`src/rtl/sdram_arb_pkg.sv`:
```
// sdram_arb_pkg: shared types for the SDRAM request arbiter.
// Grant-state encoding, bus widths and the loader FIFO entry.
package sdram_arb_pkg;

    localparam int ADDR_W = 25;
    localparam int DATA_W = 8;

    typedef enum logic [1:0] {
        IDLE_SLOT,
        CPU_SLOT,
        PPU_SLOT,
        LDR_SLOT
    } slot_t;

    typedef struct packed {
        logic [ADDR_W-1:0] addr;
        logic [DATA_W-1:0] data;
    } ldr_entry_t;

endpackage

```
`src/rtl/sdram_ldr_fifo.sv`:
```
// sdram_ldr_fifo: loader write queue in front of the arbiter.
// Full is registered; a write while full is dropped and flagged.
module sdram_ldr_fifo
    import sdram_arb_pkg::*;
#(
    parameter int DEPTH = 4
) (
    input  logic       clk,
    input  logic       rst_n,
    input  logic       wr,
    input  ldr_entry_t din,
    input  logic       pop,
    output ldr_entry_t dout,
    output logic       full,
    output logic       empty,
    output logic       ovf
);
    localparam int AW = (DEPTH > 1) ? $clog2(DEPTH) : 1;

    ldr_entry_t    mem [DEPTH];
    logic [AW-1:0] wr_ptr;
    logic [AW-1:0] rd_ptr;
    logic [AW:0]   count;
    logic [AW:0]   count_nxt;
    logic          do_wr;
    logic          do_pop;

    assign do_wr     = wr & ~full;
    assign do_pop    = pop & ~empty;
    assign empty     = (count == '0);
    assign dout      = mem[rd_ptr];
    assign count_nxt = count + (AW+1)'(do_wr) - (AW+1)'(do_pop);

    // Entry storage; contents are don't-care until written.
    always_ff @(posedge clk) begin
        if (do_wr) begin
            mem[wr_ptr] <= din;
        end
    end

    // Pointers, occupancy, full flag and sticky overflow.
    always_ff @(posedge clk or negedge rst_n) begin
        if (!rst_n) begin
            wr_ptr <= '0;
            rd_ptr <= '0;
            count  <= '0;
            full   <= 1'b0;
            ovf    <= 1'b0;
        end else begin
            if (do_wr) begin
                wr_ptr <= wr_ptr + 1'b1;
            end
            if (do_pop) begin
                rd_ptr <= rd_ptr + 1'b1;
            end
            count <= count_nxt;
            full  <= (count_nxt == (AW+1)'(DEPTH));
            if (wr && full) begin
                ovf <= 1'b1;
            end
        end
    end

endmodule

```
`src/rtl/sdram_arb.sv`:
```
// sdram_arb: slot-based CPU/PPU/loader arbiter in front of the SDRAM controller.
// Define SDRAM_ARB_LOADER_EN to build the loader FIFO and loader grants.
module sdram_arb
    import sdram_arb_pkg::*;
#(
    parameter int REFRESH_SLOTS = 8,
    parameter int LDR_DEPTH     = 4
) (
    input  logic              clk,
    input  logic              rst_n,
    input  logic              clkref,
    input  logic              cpu_req,
    input  logic              cpu_we,
    input  logic [ADDR_W-1:0] cpu_addr,
    input  logic [DATA_W-1:0] cpu_din,
    output logic              cpu_ack,
    output logic [DATA_W-1:0] cpu_dout,
    input  logic              ppu_req,
    input  logic              ppu_we,
    input  logic [ADDR_W-1:0] ppu_addr,
    input  logic [DATA_W-1:0] ppu_din,
    output logic              ppu_ack,
    output logic [DATA_W-1:0] ppu_dout,
    input  logic              ldr_wr,
    input  logic [ADDR_W-1:0] ldr_addr,
    input  logic [DATA_W-1:0] ldr_data,
    output logic              ldr_full,
    output logic              ldr_ovf,
    output logic [ADDR_W-1:0] mem_addr,
    output logic              mem_we,
    output logic [DATA_W-1:0] mem_din,
    output logic              mem_oeA,
    output logic              mem_oeB,
    input  logic [DATA_W-1:0] mem_doutA,
    input  logic [DATA_W-1:0] mem_doutB
);
    localparam int CW = $clog2(REFRESH_SLOTS + 1);

    slot_t         state;
    slot_t         nxt;
    logic          clkref_d;
    logic          slot_start;
    logic [CW-1:0] access_cnt;
    logic          cpu_ok;
    logic          ppu_ok;
    logic          ldr_ok;
    logic          ldr_force;
    logic          fifo_full;
    logic          fifo_empty;
    ldr_entry_t    fifo_dout;

    assign slot_start = clkref & ~clkref_d;

`ifdef SDRAM_ARB_LOADER_EN
    logic       fifo_pop;
    logic       fifo_ovf;
    ldr_entry_t fifo_din;

    assign fifo_pop = slot_start & (state == LDR_SLOT);
    assign fifo_din = {ldr_addr, ldr_data};

    sdram_ldr_fifo #(
        .DEPTH (LDR_DEPTH)
    ) u_fifo (
        .clk   (clk),
        .rst_n (rst_n),
        .wr    (ldr_wr),
        .din   (fifo_din),
        .pop   (fifo_pop),
        .dout  (fifo_dout),
        .full  (fifo_full),
        .empty (fifo_empty),
        .ovf   (fifo_ovf)
    );

    assign ldr_full = fifo_full;
    assign ldr_ovf  = fifo_ovf;
`else
    logic unused_ldr;

    assign unused_ldr = ^{ldr_wr, ldr_addr, ldr_data, LDR_DEPTH[0]};
    assign fifo_full  = 1'b0;
    assign fifo_empty = 1'b1;
    assign fifo_dout  = '0;
    assign ldr_full   = 1'b1;
    assign ldr_ovf    = 1'b0;
`endif

    // Register clkref so its rising edge can be found.
    always_ff @(posedge clk or negedge rst_n) begin
        if (!rst_n) begin
            clkref_d <= 1'b0;
        end else begin
            clkref_d <= clkref;
        end
    end

    // Choose the next slot owner; a port completing now sits this one out.
    always_comb begin
        cpu_ok    = cpu_req & (state != CPU_SLOT);
        ppu_ok    = ppu_req & (state != PPU_SLOT);
        ldr_ok    = ~fifo_empty & (state != LDR_SLOT);
        ldr_force = fifo_full & (state != LDR_SLOT);
        nxt       = IDLE_SLOT;
        if (access_cnt == CW'(REFRESH_SLOTS)) begin
            nxt = IDLE_SLOT;
        end else if (ldr_force) begin
            nxt = LDR_SLOT;
        end else if (ppu_ok) begin
            nxt = PPU_SLOT;
        end else if (cpu_ok) begin
            nxt = CPU_SLOT;
        end else if (ldr_ok) begin
            nxt = LDR_SLOT;
        end
    end

    // Grant FSM: at each slot start, retire the old slot and drive the new one.
    always_ff @(posedge clk or negedge rst_n) begin
        if (!rst_n) begin
            state      <= IDLE_SLOT;
            access_cnt <= '0;
            cpu_ack    <= 1'b0;
            ppu_ack    <= 1'b0;
            cpu_dout   <= '0;
            ppu_dout   <= '0;
            mem_addr   <= '0;
            mem_din    <= '0;
            mem_we     <= 1'b0;
            mem_oeA    <= 1'b0;
            mem_oeB    <= 1'b0;
        end else if (slot_start) begin
            cpu_ack <= (state == CPU_SLOT);
            ppu_ack <= (state == PPU_SLOT);
            if (state == CPU_SLOT && mem_oeA) begin
                cpu_dout <= mem_doutA;
            end
            if (state == PPU_SLOT && mem_oeB) begin
                ppu_dout <= mem_doutB;
            end
            state <= nxt;
            if (nxt == IDLE_SLOT) begin
                access_cnt <= '0;
            end else if (access_cnt != CW'(REFRESH_SLOTS)) begin
                access_cnt <= access_cnt + 1'b1;
            end
            unique case (nxt)
                CPU_SLOT: begin
                    mem_addr <= cpu_addr;
                    mem_din  <= cpu_din;
                    mem_we   <= cpu_we;
                    mem_oeA  <= ~cpu_we;
                    mem_oeB  <= 1'b0;
                end
                PPU_SLOT: begin
                    mem_addr <= ppu_addr;
                    mem_din  <= ppu_din;
                    mem_we   <= ppu_we;
                    mem_oeA  <= 1'b0;
                    mem_oeB  <= ~ppu_we;
                end
                LDR_SLOT: begin
                    mem_addr <= fifo_dout.addr;
                    mem_din  <= fifo_dout.data;
                    mem_we   <= 1'b1;
                    mem_oeA  <= 1'b0;
                    mem_oeB  <= 1'b0;
                end
                default: begin
                    mem_we  <= 1'b0;
                    mem_oeA <= 1'b0;
                    mem_oeB <= 1'b0;
                end
            endcase
        end else begin
            cpu_ack <= 1'b0;
            ppu_ack <= 1'b0;
        end
    end

endmodule

```
`config.mk`:
```
export PLATFORM = asap7
export DESIGN_NAME = sdram_arb
export DESIGN_NICKNAME = d
export VERILOG_FILES = /design/src/rtl/sdram_arb_pkg.sv /design/src/rtl/sdram_ldr_fifo.sv /design/src/rtl/sdram_arb.sv
export SDC_FILE = /design/constraint.sdc
export NUM_CORES = 1
export LEC_CHECK = 0
export BUFFER_PORTS_ARGS = -buffer_cell BUFx2_ASAP7_75t_R
export CAP_MARGIN = 40
export CORE_MARGIN = 2
export CORE_UTILIZATION = 52
export CORNER = TC
export DETAILED_ROUTE_END_ITERATION = 6
export PLACE_DENSITY_LB_ADDON = 0.05
export SYNTH_ARGS = -nofsm -noshare
export SYNTH_HDL_FRONTEND = slang
export SYNTH_SLANG_ARGS = --single-unit
export TNS_END_PERCENT = 5
```
`constraint.sdc`:
```
# times in ps, capacitances in fF
create_clock -name clk -period 370 [get_ports clk]
set_input_delay 55.5 -clock clk [delete_from_list [all_inputs] [get_ports clk]]
set_output_delay 55.5 -clock clk [all_outputs]
set_load 2 [all_outputs]
```
# Yosys cells after proc, flatten, opt, wreduce, memory -nomap -nowiden
# Cells that the tools add are included.
# W data, S select, Z words.
# word_totals
ff_bits,61
out_inout_bits,56
wordCells,49
in_bits,123
# op_classes
reduce_logical,9
mux,12
n_bitwise,6
eq_ne,9
addsub,1
# op_table
operator,count
$pmux W25 S3,1
$pmux W8 S3,1
$mux W4,2
$reduce_and A2 Y1,4
$eq A2 B2 Y1 const B,3
$mux W1,5
$add A4 B1 Y4 const B,1
$eq A2 B1 Y1 const B,2
$eq A4 B4 Y1 const B,1
$mux W2,2
$ne A4 B4 Y1 const B,1
$and A1 B1 Y1,3
$not A1 Y1,3
$pmux W1 S3,1
$reduce_bool A3 Y1,1
$logic_and A1 B1 Y1,2
$logic_not A2 Y1,1
$ne A2 B1 Y1 const B,1
$ne A2 B2 Y1 const B,1
$reduce_bool A2 Y1,1

# Logic depth before layout (Yosys ltp)
# Gate-level depths: netlist of run 1.
# logic_depth
ltp_word,8
mapped_depth,7
mapped_depth_nobuf,5

# Worst setup path after synthesis of run 1
# Ideal clock, no wire load.
# synth_timing
kind,register to register
from,reg access_cnt[1]
to,reg access_cnt[3]
path_stages_with_launch,7
n_path_buf,2
period_less_slack_ps,253.8
setup_ps,26.9
arrival_time_ps,226.8
required_time_ps,343.1
slack_ps,116.2
cell_sequence,DFFASRHQNx1 -> AND4x1 -> BUFx3 -> AO211x2 -> BUFx6f -> OR3x1 -> OAI21x1
# synth_between
elab_chain_cells,5
elab_cells_between_ends,9
cone_classes,1 x add/sub; 2 x eq/ne; 3 x mux; 3 x reduce/logical
# synth_rtl
item,line,text
from (decl),sdram_arb.sv:43,logic [CW-1:0] access_cnt;
from (signal assigned),sdram_arb.sv:145,access_cnt <= access_cnt + 1'b1;
$eq A4 B4 Y1,sdram_arb.sv:105,if (access_cnt == CW'(REFRESH_SLOTS)) begin
$mux W2,sdram_arb.sv:105,
$logic_not A2 Y1,sdram_arb.sv:142,if (nxt == IDLE_SLOT) begin
$reduce_bool A2 Y1 (no source line),--,
$reduce_and A2 Y1 (no source line),--,
# Parallel ways exist; a longest one is shown, timed or not. The select of a mux whose other input is x is not followed.
# A chain may end at the register's enable or synchronous reset.

# Final worst setup path of run 1
# layout_timing
from,reg state[1]
to,reg mem_addr[17]
# layout_between
elab_chain_cells,8
elab_cells_between_ends,13
cone_classes,5 x eq/ne; 4 x mux; 2 x bitwise; 2 x reduce/logical
# layout_rtl
item,line,text
from (decl),sdram_arb.sv:39,slot_t state;
from (signal assigned),sdram_arb.sv:141,state <= nxt;
$ne A2 B1 Y1,sdram_arb.sv:100,cpu_ok = cpu_req & (state != CPU_SLOT);
$and A1 B1 Y1,sdram_arb.sv:100,
$mux W1,sdram_arb.sv:111,end else if (cpu_ok) begin
$mux W2 *,sdram_arb.sv:109,end else if (ppu_ok) begin
$mux W2 *,sdram_arb.sv:105,
$eq A2 B2 Y1 or $eq A2 B1 Y1 (tied branches),sdram_arb.sv:147,unique case (nxt)
$reduce_bool A3 Y1 (no source line),--,
$reduce_and A2 Y1 (no source line),--,
to (signal assigned),sdram_arb.sv:149,mem_addr <= cpu_addr;
to (signal assigned),sdram_arb.sv:156,mem_addr <= ppu_addr;
to (signal assigned),sdram_arb.sv:163,mem_addr <= fifo_dout.addr;
to (decl),sdram_arb.sv:29,"output logic [ADDR_W-1:0] mem_addr,"
# Every way passes the cells marked *; elsewhere a longest branch is shown, timed or not.

==> flow_metrics.env, run 1 <==
export IMPL_diodes=0
export IMPL_die_w_um=13.5
export IMPL_first_iter_violations=93
export IMPL_numCtsBuffers=9
export IMPL_cts_sinks=61
export IMPL_synth_distinct_cells=23
export IMPL_ys_seq_area_frac=0.495
export IMPL_wl_per_cell_um=1.88
export IMPL_io_buffers=142
export IMPL_ant_nets=0
export IMPL_path_cells="OAI21x1 -> AO211x2 -> BUFx10 -> OA21x2"
export IMPL_htree_num_levels=3
export IMPL_yosys_warnings=1
export IMPL_worstMarginPinSlew_ps=142
export IMPL_dieArea_sq_um=182
export IMPL_ff2ff_path_depth=4
export IMPL_critical_path_class="reg2reg"
export IMPL_p_seq_frac=0.394
export IMPL_synth_top_cell_area_share=0.495
export IMPL_pwr_share_clk=0.173
export IMPL_critical_path_reg2reg_endpoint="mem_addr[17]"
export IMPL_hpwl_um=904
export IMPL_ios=179
export IMPL_rrSetupSlack_ps=47
export IMPL_synthCells=343
export IMPL_post_synth_top_area_cell="DFFASRHQNx1"
export IMPL_worst_endpoint_required_ps=414
export IMPL_setup_viol_count_final=0
export IMPL_finalPower_mw=0.756
export IMPL_clock_fmax_mhz=3090
export IMPL_critPathLaunchType="register"
export IMPL_p_sw_frac=0.346
export IMPL_synth_area_per_cell_sq_um=0.136
export IMPL_slew_viol_final=0
export IMPL_fin_ws_ps=46.5
export IMPL_worstPathArrival_ps=368
export IMPL_worstPathMaxFanout=71
export IMPL_post_route_period_util=0.874
export IMPL_yosysMostFrequentCell="OA21x2"
export IMPL_comb_power_share=0.433
export IMPL_ys_async_sr_fraction=1.00
export IMPL_insertion_delay_ps=63
export IMPL_min_path_type="in2async"
export IMPL_intPower_mw=0.494
export IMPL_syn_to_final_growth_pct=33.3
export IMPL_timing_rr_start="state[1]"
export IMPL_drc=0
export IMPL_status="finished clean"
export IMPL_cts_setup_buffers=0
export IMPL_fin_setup_tns_ps=0
export IMPL_cts_root_buf="BUFx2"
export IMPL_grt_max_degree=72
export IMPL_via_per_inst=6.16
export IMPL_cts_tree="done"
export IMPL_wirelength_mm=1.16
export IMPL_critPathTopFamily="compound AO/OA/AOI/OAI gates"
export IMPL_grt_ovfl_total=0
export IMPL_startpoint="state[1]"
export IMPL_ir_drop_mv=3.79
export IMPL_clock_skew_ps=5.86
export IMPL_synth_seq_cells=61
export IMPL_synthesis_area_sq_um=46.7
export IMPL_max_slew_margin=0.557
export IMPL_place_ws_ps=62.7
export IMPL_cellLeakagePower_nw=42.9
export IMPL_placed_area_sq_um=60.6
export IMPL_rsz0062_at_grt="false"
export IMPL_drv_cap=0
export IMPL_path_buf_inv=1
export IMPL_vias=3793
export IMPL_cts_max_path_buffers=2
export IMPL_net_switching_power_mw=0.262
export IMPL_finalInstanceArea_sq_um=62.2
export IMPL_die_height_um=13.5
export IMPL_rows=34
export IMPL_final_nets=666
export IMPL_routabilityCongestion=0.562
export IMPL_start_util=0.541
export IMPL_min_period_ps=323
export IMPL_final_layout_size_suffix_gt1_frac=0.467
export IMPL_grt_pass1_wl_mm=1.80
export IMPL_max_stage_delay_ps=80
export IMPL_fin_util=0.721
export IMPL_cp_end_kind="register"
export IMPL_synthTopCellsByArea="DFFASRHQNx1 (50%), OA21x2 (18%), NAND2x1 (6.9%)"
export IMPL_first_global_vias=3645
export IMPL_clkTransAtPathRegs_ps=35
export IMPL_track_usage=0.0767
export IMPL_power_density_nw_per_um2=12200
export IMPL_synth_flop_cell="DFFASRHQNx1"
export IMPL_synth_commonest_cells="OA21x2 (84), INVx1 (62), DFFASRHQNx1 (61), NAND2x1 (37), OR3x1 (35)"
export IMPL_hold_viol_final=0
export IMPL_floorplan_core_area_sq_um=86.3
export IMPL_cp_slowest_cell="DFFASRHQNx1"
export IMPL_drt_pass1_iterations=4
==> area by class of cell <==
cell class | instances | area, sq um
inverters | 63 | 2.77
clock buffers | 12 | 1.14
fillers | 515 | 24.0
flip-flops and latches | 61 | 23.1
clock inverters | 4 | 0.350
well taps | 68 | 1.98
multi-input cells | 196 | 19.0
tie cells | 63 | 2.76
repair buffers | 149 | 11.1
==> power by group through the flow <==
stage / registers [mW] / clock network [mW] / logic, mW
3_3_place_gp: 0.303 / 0 / 0.327
4_1_cts: 0.298 / 0.132 / 0.332
6_report: 0.298 / 0.131 / 0.327
2_1_floorplan: 0.300 / 0 / 0.231
3_5_place_dp: 0.304 / 0 / 0.331
5_1_grt: 0.302 / 0.137 / 0.347
==> how the worst max path moves through the flow <==
| stage | to | slack [ps] | cells past startpoint |
|---|---|---|---|
| 2_1_floorplan | access_cnt[3] | 116 | 6 |
| 3_3_place_gp | mem_addr[1] | 68 | 4 |
| 3_5_place_dp | mem_addr[1] | 63 | 4 |
| 4_1_cts | mem_addr[1] | 57 | 4 |
| 5_1_grt | mem_addr[8] | 37 | 4 |
| 6_report | mem_addr[17] | 47 | 4 |
==> cells in the final DEF (no fill, tap or decap), types with 2 or more instances in the layout <==
cell           n
BUFx2        154
AND3x1         3
OA21x2        84
NAND2x1       37
AO21x1        20
INVx1         62
DFFASRHQNx1   61
TIEHIx1       62
OAI22x1        2
OR4x1          2
AND2x2         3
OR3x1         35
BUFx3          3
OAI21x1        4
BUFx10         3
INVx3          2
INVx5          2
==> state kept, by name, summed over array words and instances (netlist names) <==
register    count
ppu_dout        8
mem_addr       25
mem_oeA         1
mem_we          1
clkref_d        1
mem_oeB         1
mem_din         8
state           2
access_cnt      4
ppu_ack         1
cpu_dout        8
cpu_ack         1
==> logic make-up after synthesis <==
logic type               share of synthesized area
AO/OA/AOI/OAI                                0.248
buffers and inverters                       0.0959
AND/OR/NAND/NOR                              0.156
flip-flops                                   0.495
other                                      0.00187
adder cells (fa/ha/maj)                    0.00281
==> metrics by stage <==
| step | std cells | hold WS, ps |
|---|---|---|
| finish | 616 | 7.37 |
| global route | 616 | 1.78 |
| CTS | 616 | 6.16 |
| detailed placement | 598 | 56.6 |
| global placement | 598 | 56.4 |
| floorplan | 404 | 34.3 |
==> metal layers <==
metal | share of wire | vias up | global-route usage | wire [um]
M1 | - | 1448 | - | -
M2 | 0.32 | 1947 | 0.146 | 366
M4 | 0.12 | 112 | 0.0382 | 141
M5 | 0.10 | 2 | 0.0494 | 120
M6 | 0 | 0 | 0 | 0
M7 | 0 | - | 0 | 0
M3 | 0.46 | 284 | 0.146 | 530
==> repair_timing <==
action / CTS / global route
hold buffers: 2 / 0
hold endpoints to repair: 2 / 0
gates resized for setup: 0 / 0
Note: power is estimated with default switching activity, not from simulation.
==> inputs of run 2 (changes only) <==
Settings changed: CORE_UTILIZATION 52 to 30, GPL_TIMING_DRIVEN set to 0.
==> flow_metrics.env, run 2 (synthesized netlist as in run 1, its figures left out) <==
export IMPL_clkTransAtPathRegs_ps=20
export IMPL_numCtsBuffers=9
export IMPL_cts_tree="done"
export IMPL_grt_ovfl_total=0
export IMPL_floorplan_core_area_sq_um=151
export IMPL_fill_cells=848
export IMPL_hpwl_mm=1.02
export IMPL_grt_max_degree=25
export IMPL_cp_end_kind="register"
export IMPL_ant_nets=0
export IMPL_rsz0062_at_grt="false"
export IMPL_final_nets=684
export IMPL_critPathLaunchType="register"
export IMPL_die_w_um=16.5
export IMPL_htree_num_levels=3
export IMPL_cts_root_buf="BUFx4"
export IMPL_drv_cap=0
export IMPL_cts_max_path_buffers=2
export IMPL_cp_slowest_cell="DFFASRHQNx1"
export IMPL_diodes=0
export IMPL_ir_drop_mv=2.07
export IMPL_wirelength_mm=1.30
export IMPL_via_per_inst=5.80
export IMPL_rrSetupSlack_ps=84
export IMPL_path_cells="OAI21x1 -> AO211x2 -> BUFx2 -> OA21x2"
export IMPL_max_slew_margin=0.600
export IMPL_layout_common_cells="BUFx2 (159), OA21x2 (84), INVx1 (62), TIEHIx1 (62), DFFASRHQNx1 (61)"
export IMPL_worstPathArrival_ps=330
export IMPL_slew_viol_final=0
export IMPL_ff2ff_path_depth=4
export IMPL_grt_pass1_wl_mm=1.97
export IMPL_hold_viol_final=0
export IMPL_io_buffers=142
export IMPL_timing_rr_start="state[1]"
export IMPL_routabilityCongestion=0.558
export IMPL_first_iter_violations=71
export IMPL_post_route_period_util=0.773
export IMPL_start_util=0.309
export IMPL_syn_to_final_growth_pct=38.2
export IMPL_cellLeakagePower_nw=45.4
export IMPL_critical_path_reg2reg_endpoint="mem_din[0]"
export IMPL_max_stage_delay_ps=77
export IMPL_largest_register="mem_addr"
export IMPL_setup_viol_count_final=0
export IMPL_largest_reg_flops=25
export IMPL_clock_fmax_mhz=3490
export IMPL_clock_skew_ps=3.75
export IMPL_insertion_delay_ps=62
export IMPL_vias=3790
export IMPL_worstMarginPinSlew_ps=128
export IMPL_path_buf_inv=1
export IMPL_cts_sinks=61
export IMPL_cts_resized=0
export IMPL_critical_path_class="reg2reg"
export IMPL_stdcell_count=654
export IMPL_worstPathMaxFanout=10
export IMPL_die_height_um=16.5
export IMPL_drt_pass1_iterations=3
export IMPL_ios=179
export IMPL_worst_endpoint_required_ps=413
export IMPL_status="finished clean"
export IMPL_power_density_nw_per_um2=11900
export IMPL_fin_setup_tns_ps=0
export IMPL_wl_per_cell_um=1.99
export IMPL_min_period_ps=286
export IMPL_drc=0
export IMPL_first_global_vias=3653
export IMPL_min_path_type="in2async"
export IMPL_track_usage=0.0590
export IMPL_layout_commonest_cell="BUFx2"
export IMPL_cts_setup_buffers=0
export IMPL_dieArea_sq_um=271
export IMPL_rows=45
export IMPL_critPathTopFamily="compound AO/OA/AOI/OAI gates"
export IMPL_dp_cells=638
export IMPL_final_layout_size_suffix_gt1_frac=0.482
-- run 2: changes by cell type in the layout (fill, tap and decap cells not counted), sizes merged --
| cell | delta |
|---|---|
| BUF | +19 |
| INV | -3 |
-- run 2: area by class of cell --
class                   instances  area (sq um)  share of cell area
plain buffers                  21          1.71              0.0264
clock buffers                  13          1.44              0.0224
clock inverters                 1        0.0729             0.00113
inverters                      63          2.77              0.0429
multi-input cells             196          19.0               0.294
flip-flops and latches         61          23.1               0.358
well taps                      90          2.62              0.0407
tie cells                      63          2.76              0.0427
repair buffers                146          11.0               0.171
-- run 2: report_power, final --
| part | internal [mW] | switching (mW) | leakage (nW) |
|---|---|---|---|
| Clock | 0.0701 | 0.0667 | 1.83 |
| Combinational | 0.182 | 0.152 | 32.7 |
| Sequential | 0.263 | 0.0354 | 10.9 |
-- run 2: stage by stage --
stage / hold slack [ps] / total power [mW] / setup slack [ps] / utilization / cell area (sq um)
4_1_cts: 8.42 / 0.782 / 83.2 / 0.427 / 64.5
6_report: 7.08 / 0.770 / 83.8 / 0.427 / 64.5
3_3_place_gp: 56.6 / 0.640 / 88.2 / 0.413 / 62.3
3_5_place_dp: 56.6 / 0.643 / 89.0 / 0.416 / 62.8
2_1_floorplan: 34.3 / 0.531 / 116 / - / 49.3
5_1_grt: 4.99 / 0.806 / 70.2 / 0.427 / 64.5
-- run 2: worst max path at each step --
| stage | startpoint | to | slack (ps) | depth (start not counted) |
|---|---|---|---|---|
| after floorplan | access_cnt[1] | access_cnt[3] | 116 | 6 |
| after detailed placement | state[1] | mem_din[1] | 89 | 4 |
| after global routing | state[1] | mem_din[0] | 70 | 4 |
| after CTS | state[1] | mem_din[0] | 83 | 4 |
| after global placement | state[1] | mem_addr[21] | 88 | 4 |
| final | state[1] | mem_din[0] | 84 | 4 |
-- run 2: routing by layer --
metal / routed length (um) / global-route usage / vias up
M1: - / - / 1482
M2: 493 / 0.120 / 1989
M3: 544 / 0.101 / 221
M4: 133 / 0.0329 / 98
M5: 128 / 0.0398 / 0
M6: 0 / 0 / 0
M7: 0 / 0 / -
-- run 2: worst reg2reg max path, stage by stage, from the launching register on --
cell         delay [ps]
DFFASRHQNx1          77
OAI21x1              54
AO211x2              62
BUFx2                42
OA21x2               32
-- run 2: what timing repair did --
| item | 4_1_cts | 5_1_grt |
|---|---|---|
| endpoints found under the hold margin | 2 | 0 |
| hold buffers | 2 | 0 |
| setup endpoints to repair | 0 | 0 |
==> inputs of run 3 (changes only) <==
Settings changed: ABC_AREA set to 1.
Clock period 370 ps to 265 ps, I/O delays scaled along.
==> flow_metrics.env, run 3 <==
export IMPL_cts_max_path_buffers=2
export IMPL_first_iter_violations=50
export IMPL_p_sw_frac=0.394
export IMPL_synth_top_cell_area_share=0.390
export IMPL_dr_wl_m3_um=659
export IMPL_finalInstanceArea_sq_um=80.8
export IMPL_insertion_delay_ps=63
export IMPL_via_per_inst=5.45
export IMPL_critPathLaunchType="register"
export IMPL_dieArea_sq_um=326
export IMPL_io_buffers=142
export IMPL_wl_per_cell_um=1.86
export IMPL_synthesis_area_sq_um=59.2
export IMPL_worstPathArrival_ps=297
export IMPL_slew_viol_final=0
export IMPL_p_seq_frac=0.353
export IMPL_layout_common_cells="BUFx2 (176), INVx1 (129), OAI21x1 (121)"
export IMPL_min_path_type="in2async"
export IMPL_ir_drop_mv=2.79
export IMPL_ys_seq_area_frac=0.390
export IMPL_power_density_nw_per_um2=14500
export IMPL_hold_viol_final=0
export IMPL_drt_pass1_iterations=3
export IMPL_largest_register="mem_addr"
export IMPL_synth_commonest_cells="INVx1 (130), OAI21x1 (121), DFFASRHQNx1 (61), NAND2x1 (56), NAND3x1 (34)"
export IMPL_stdcell_count=823
export IMPL_ff2ff_path_depth=7
export IMPL_die_w_um=18.1
export IMPL_place_ws_ps=-30.2
export IMPL_first_global_vias=4445
export IMPL_comb_power_share=0.460
export IMPL_dp_cells=772
export IMPL_clkTransAtPathRegs_ps=21
export IMPL_critPathTopFamily="buffers and inverters"
export IMPL_worst_endpoint_required_ps=309
export IMPL_critical_path_class="reg2reg"
export IMPL_routabilityCongestion=0.524
export IMPL_path_common_cell="OAI21x1"
export IMPL_ant_nets=0
export IMPL_floorplan_core_area_sq_um=193
export IMPL_final_nets=839
export IMPL_fill_cells=1056
export IMPL_cellLeakagePower_nw=55.3
export IMPL_path_buf_inv=3
export IMPL_synth_seq_cells=61
export IMPL_post_synth_top_area_cell="DFFASRHQNx1"
export IMPL_ios=179
export IMPL_synth_flop_cell="DFFASRHQNx1"
export IMPL_rows=51
export IMPL_synth_area_per_cell_sq_um=0.127
export IMPL_holdWs_ps=6.35
export IMPL_status="finished clean"
export IMPL_synth_distinct_cells=23
export IMPL_yosys_warnings=1
export IMPL_synthCells=465
export IMPL_layout_commonest_cell="BUFx2"
export IMPL_cts_root_buf="BUFx4"
export IMPL_rrSetupSlack_ps=11
export IMPL_clock_skew_ps=4.37
export IMPL_placed_area_sq_um=75.8
export IMPL_die_height_um=18.1
export IMPL_cp_end_kind="register"
export IMPL_wl_m2_um=601
export IMPL_m4_length_um=138
export IMPL_max_slew_margin=0.612
export IMPL_setup_viol_count_final=0
export IMPL_grt_ovfl_total=0
export IMPL_ys_async_sr_fraction=1.00
export IMPL_rsz0062_at_grt="false"
export IMPL_grt_pass1_wl_mm=2.37
export IMPL_critical_path_reg2reg_endpoint="mem_addr[21]"
export IMPL_intPower_mw=0.709
export IMPL_min_period_ps=254
export IMPL_fin_ws_ps=11.2
export IMPL_syn_to_final_growth_pct=36.4
export IMPL_diodes=0
export IMPL_cts_tree="done"
export IMPL_yosysMostFrequentCell="INVx1"
export IMPL_timing_rr_start="state[0]"
export IMPL_max_stage_delay_ps=74
export IMPL_post_route_period_util=0.958
export IMPL_hpwl_mm=1.22
export IMPL_final_layout_size_suffix_gt1_frac=0.334
export IMPL_worstMarginPinSlew_ps=124
export IMPL_cp_slowest_cell="DFFASRHQNx1"
export IMPL_largest_reg_flops=25
export IMPL_worstPathMaxFanout=10
export IMPL_path_cells="INVx2 -> OAI21x1 -> BUFx3 -> BUFx2 -> OAI21x1 -> NAND2x1 -> OAI21x1"
export IMPL_clock_fmax_mhz=3940
export IMPL_pwr_share_clk=0.187
export IMPL_drc=0
export IMPL_net_switching_power_mw=0.462
export IMPL_wirelength_mm=1.53
export IMPL_drv_cap=0
export IMPL_vias=4488
export IMPL_numCtsBuffers=9
export IMPL_start_util=0.308
export IMPL_cts_sinks=61
export IMPL_synthTopCellsByArea="DFFASRHQNx1 (39%), OAI21x1 (24%), INVx1 (9.6%)"
export IMPL_track_usage=0.0581
export IMPL_htree_num_levels=3
export IMPL_grt_max_degree=25
-- run 3: cell count changes in the layout (fill, tap and decap cells not counted), sizes merged, moves of 3 or more --
cell,delta
OR3,-35
NAND2,+22
NOR2,+7
NAND3,+34
AO21,-18
BUF,+41
AND3,-3
INV,+70
AND2,+5
OAI21,+117
AOI21,+5
OA21,-84
-- run 3: layout make-up --
class | count | area, sq um | area share
clock inverter | 2 | 0.160 | 0.00199
timing repair buffer | 179 | 13.8 | 0.171
multi-input combinational | 242 | 27.8 | 0.345
buffer | 28 | 2.64 | 0.0327
sequential | 61 | 23.1 | 0.286
inverter | 132 | 5.82 | 0.0720
clock buffer | 14 | 1.65 | 0.0204
tie | 63 | 2.76 | 0.0341
tap | 102 | 2.97 | 0.0368
-- run 3: per-stage QoR --
stage          power [mW]  setup TNS, ps   util
4_1_cts              1.18              0  0.416
6_report             1.17              0  0.419
5_1_grt              1.23              0  0.419
3_5_place_dp        0.946           -919  0.394
3_3_place_gp        0.939           -862  0.391
2_1_floorplan       0.780          -8.91      -
-- run 3: power by group through the flow --
stage / sequential, mW / clock, mW / combinational [mW]
5_1_grt: 0.420 / 0.236 / 0.575
3_5_place_dp: 0.425 / 0 / 0.520
6_report: 0.414 / 0.219 / 0.539
4_1_cts: 0.414 / 0.225 / 0.544
3_3_place_gp: 0.425 / 0 / 0.514
2_1_floorplan: 0.420 / 0 / 0.359
-- run 3: per-layer routing --
metal / vias to the layer above / track usage / part of all wire
M4: 92 / 0.0254 / 0.090
M5: 0 / 0.0361 / 0.085
M6: 0 / 0 / 0
M2: 2345 / 0.123 / 0.39
M1: 1841 / - / -
M7: - / 0 / 0
M3: 210 / 0.104 / 0.43
-- run 3: worst max path at each step --
stage                        startpoint      endpoint  slack (ps)  depth (start not counted)
after floorplan                state[1]   mem_addr[0]          -2                          7
after global placement         state[1]    mem_din[2]         -28                          7
after detailed placement       state[1]    mem_din[0]         -30                          7
after CTS                 access_cnt[2]   mem_addr[0]           2                          7
after global routing      access_cnt[1]  mem_addr[24]         0.5                          6
final                          state[0]  mem_addr[21]          11                          7
-- run 3: cells by family (layout without fill, tap and decap cells) --
| family | Yosys count | after routing | share of synthesized area |
|---|---|---|---|
| compound gates | 130 | 130 | 0.256 |
| xor+xnor | 2 | 2 | 0.00541 |
| buf+inv | 160 | 355 | 0.138 |
| simple gates | 110 | 110 | 0.208 |
| flops | 61 | 61 | 0.390 |
| other cells | 2 | 63 | 0.00148 |
-- run 3: worst reg2reg max path: stages (launching register included) --
cell and delay (ps):
DFFASRHQNx1 74, INVx2 21, OAI21x1 12, BUFx3 28, BUFx2 46, OAI21x1 27, NAND2x1 13, OAI21x1 13
-- run 3: repair_timing --
action / in CTS / in global routing
hold buffers: 21 / 1
hold endpoints to repair: 41 / 1
resized for setup: 8 / 3
setup endpoints to repair: 34 / 24
setup buffers: 8 / 5
pin swaps: 2 / 1
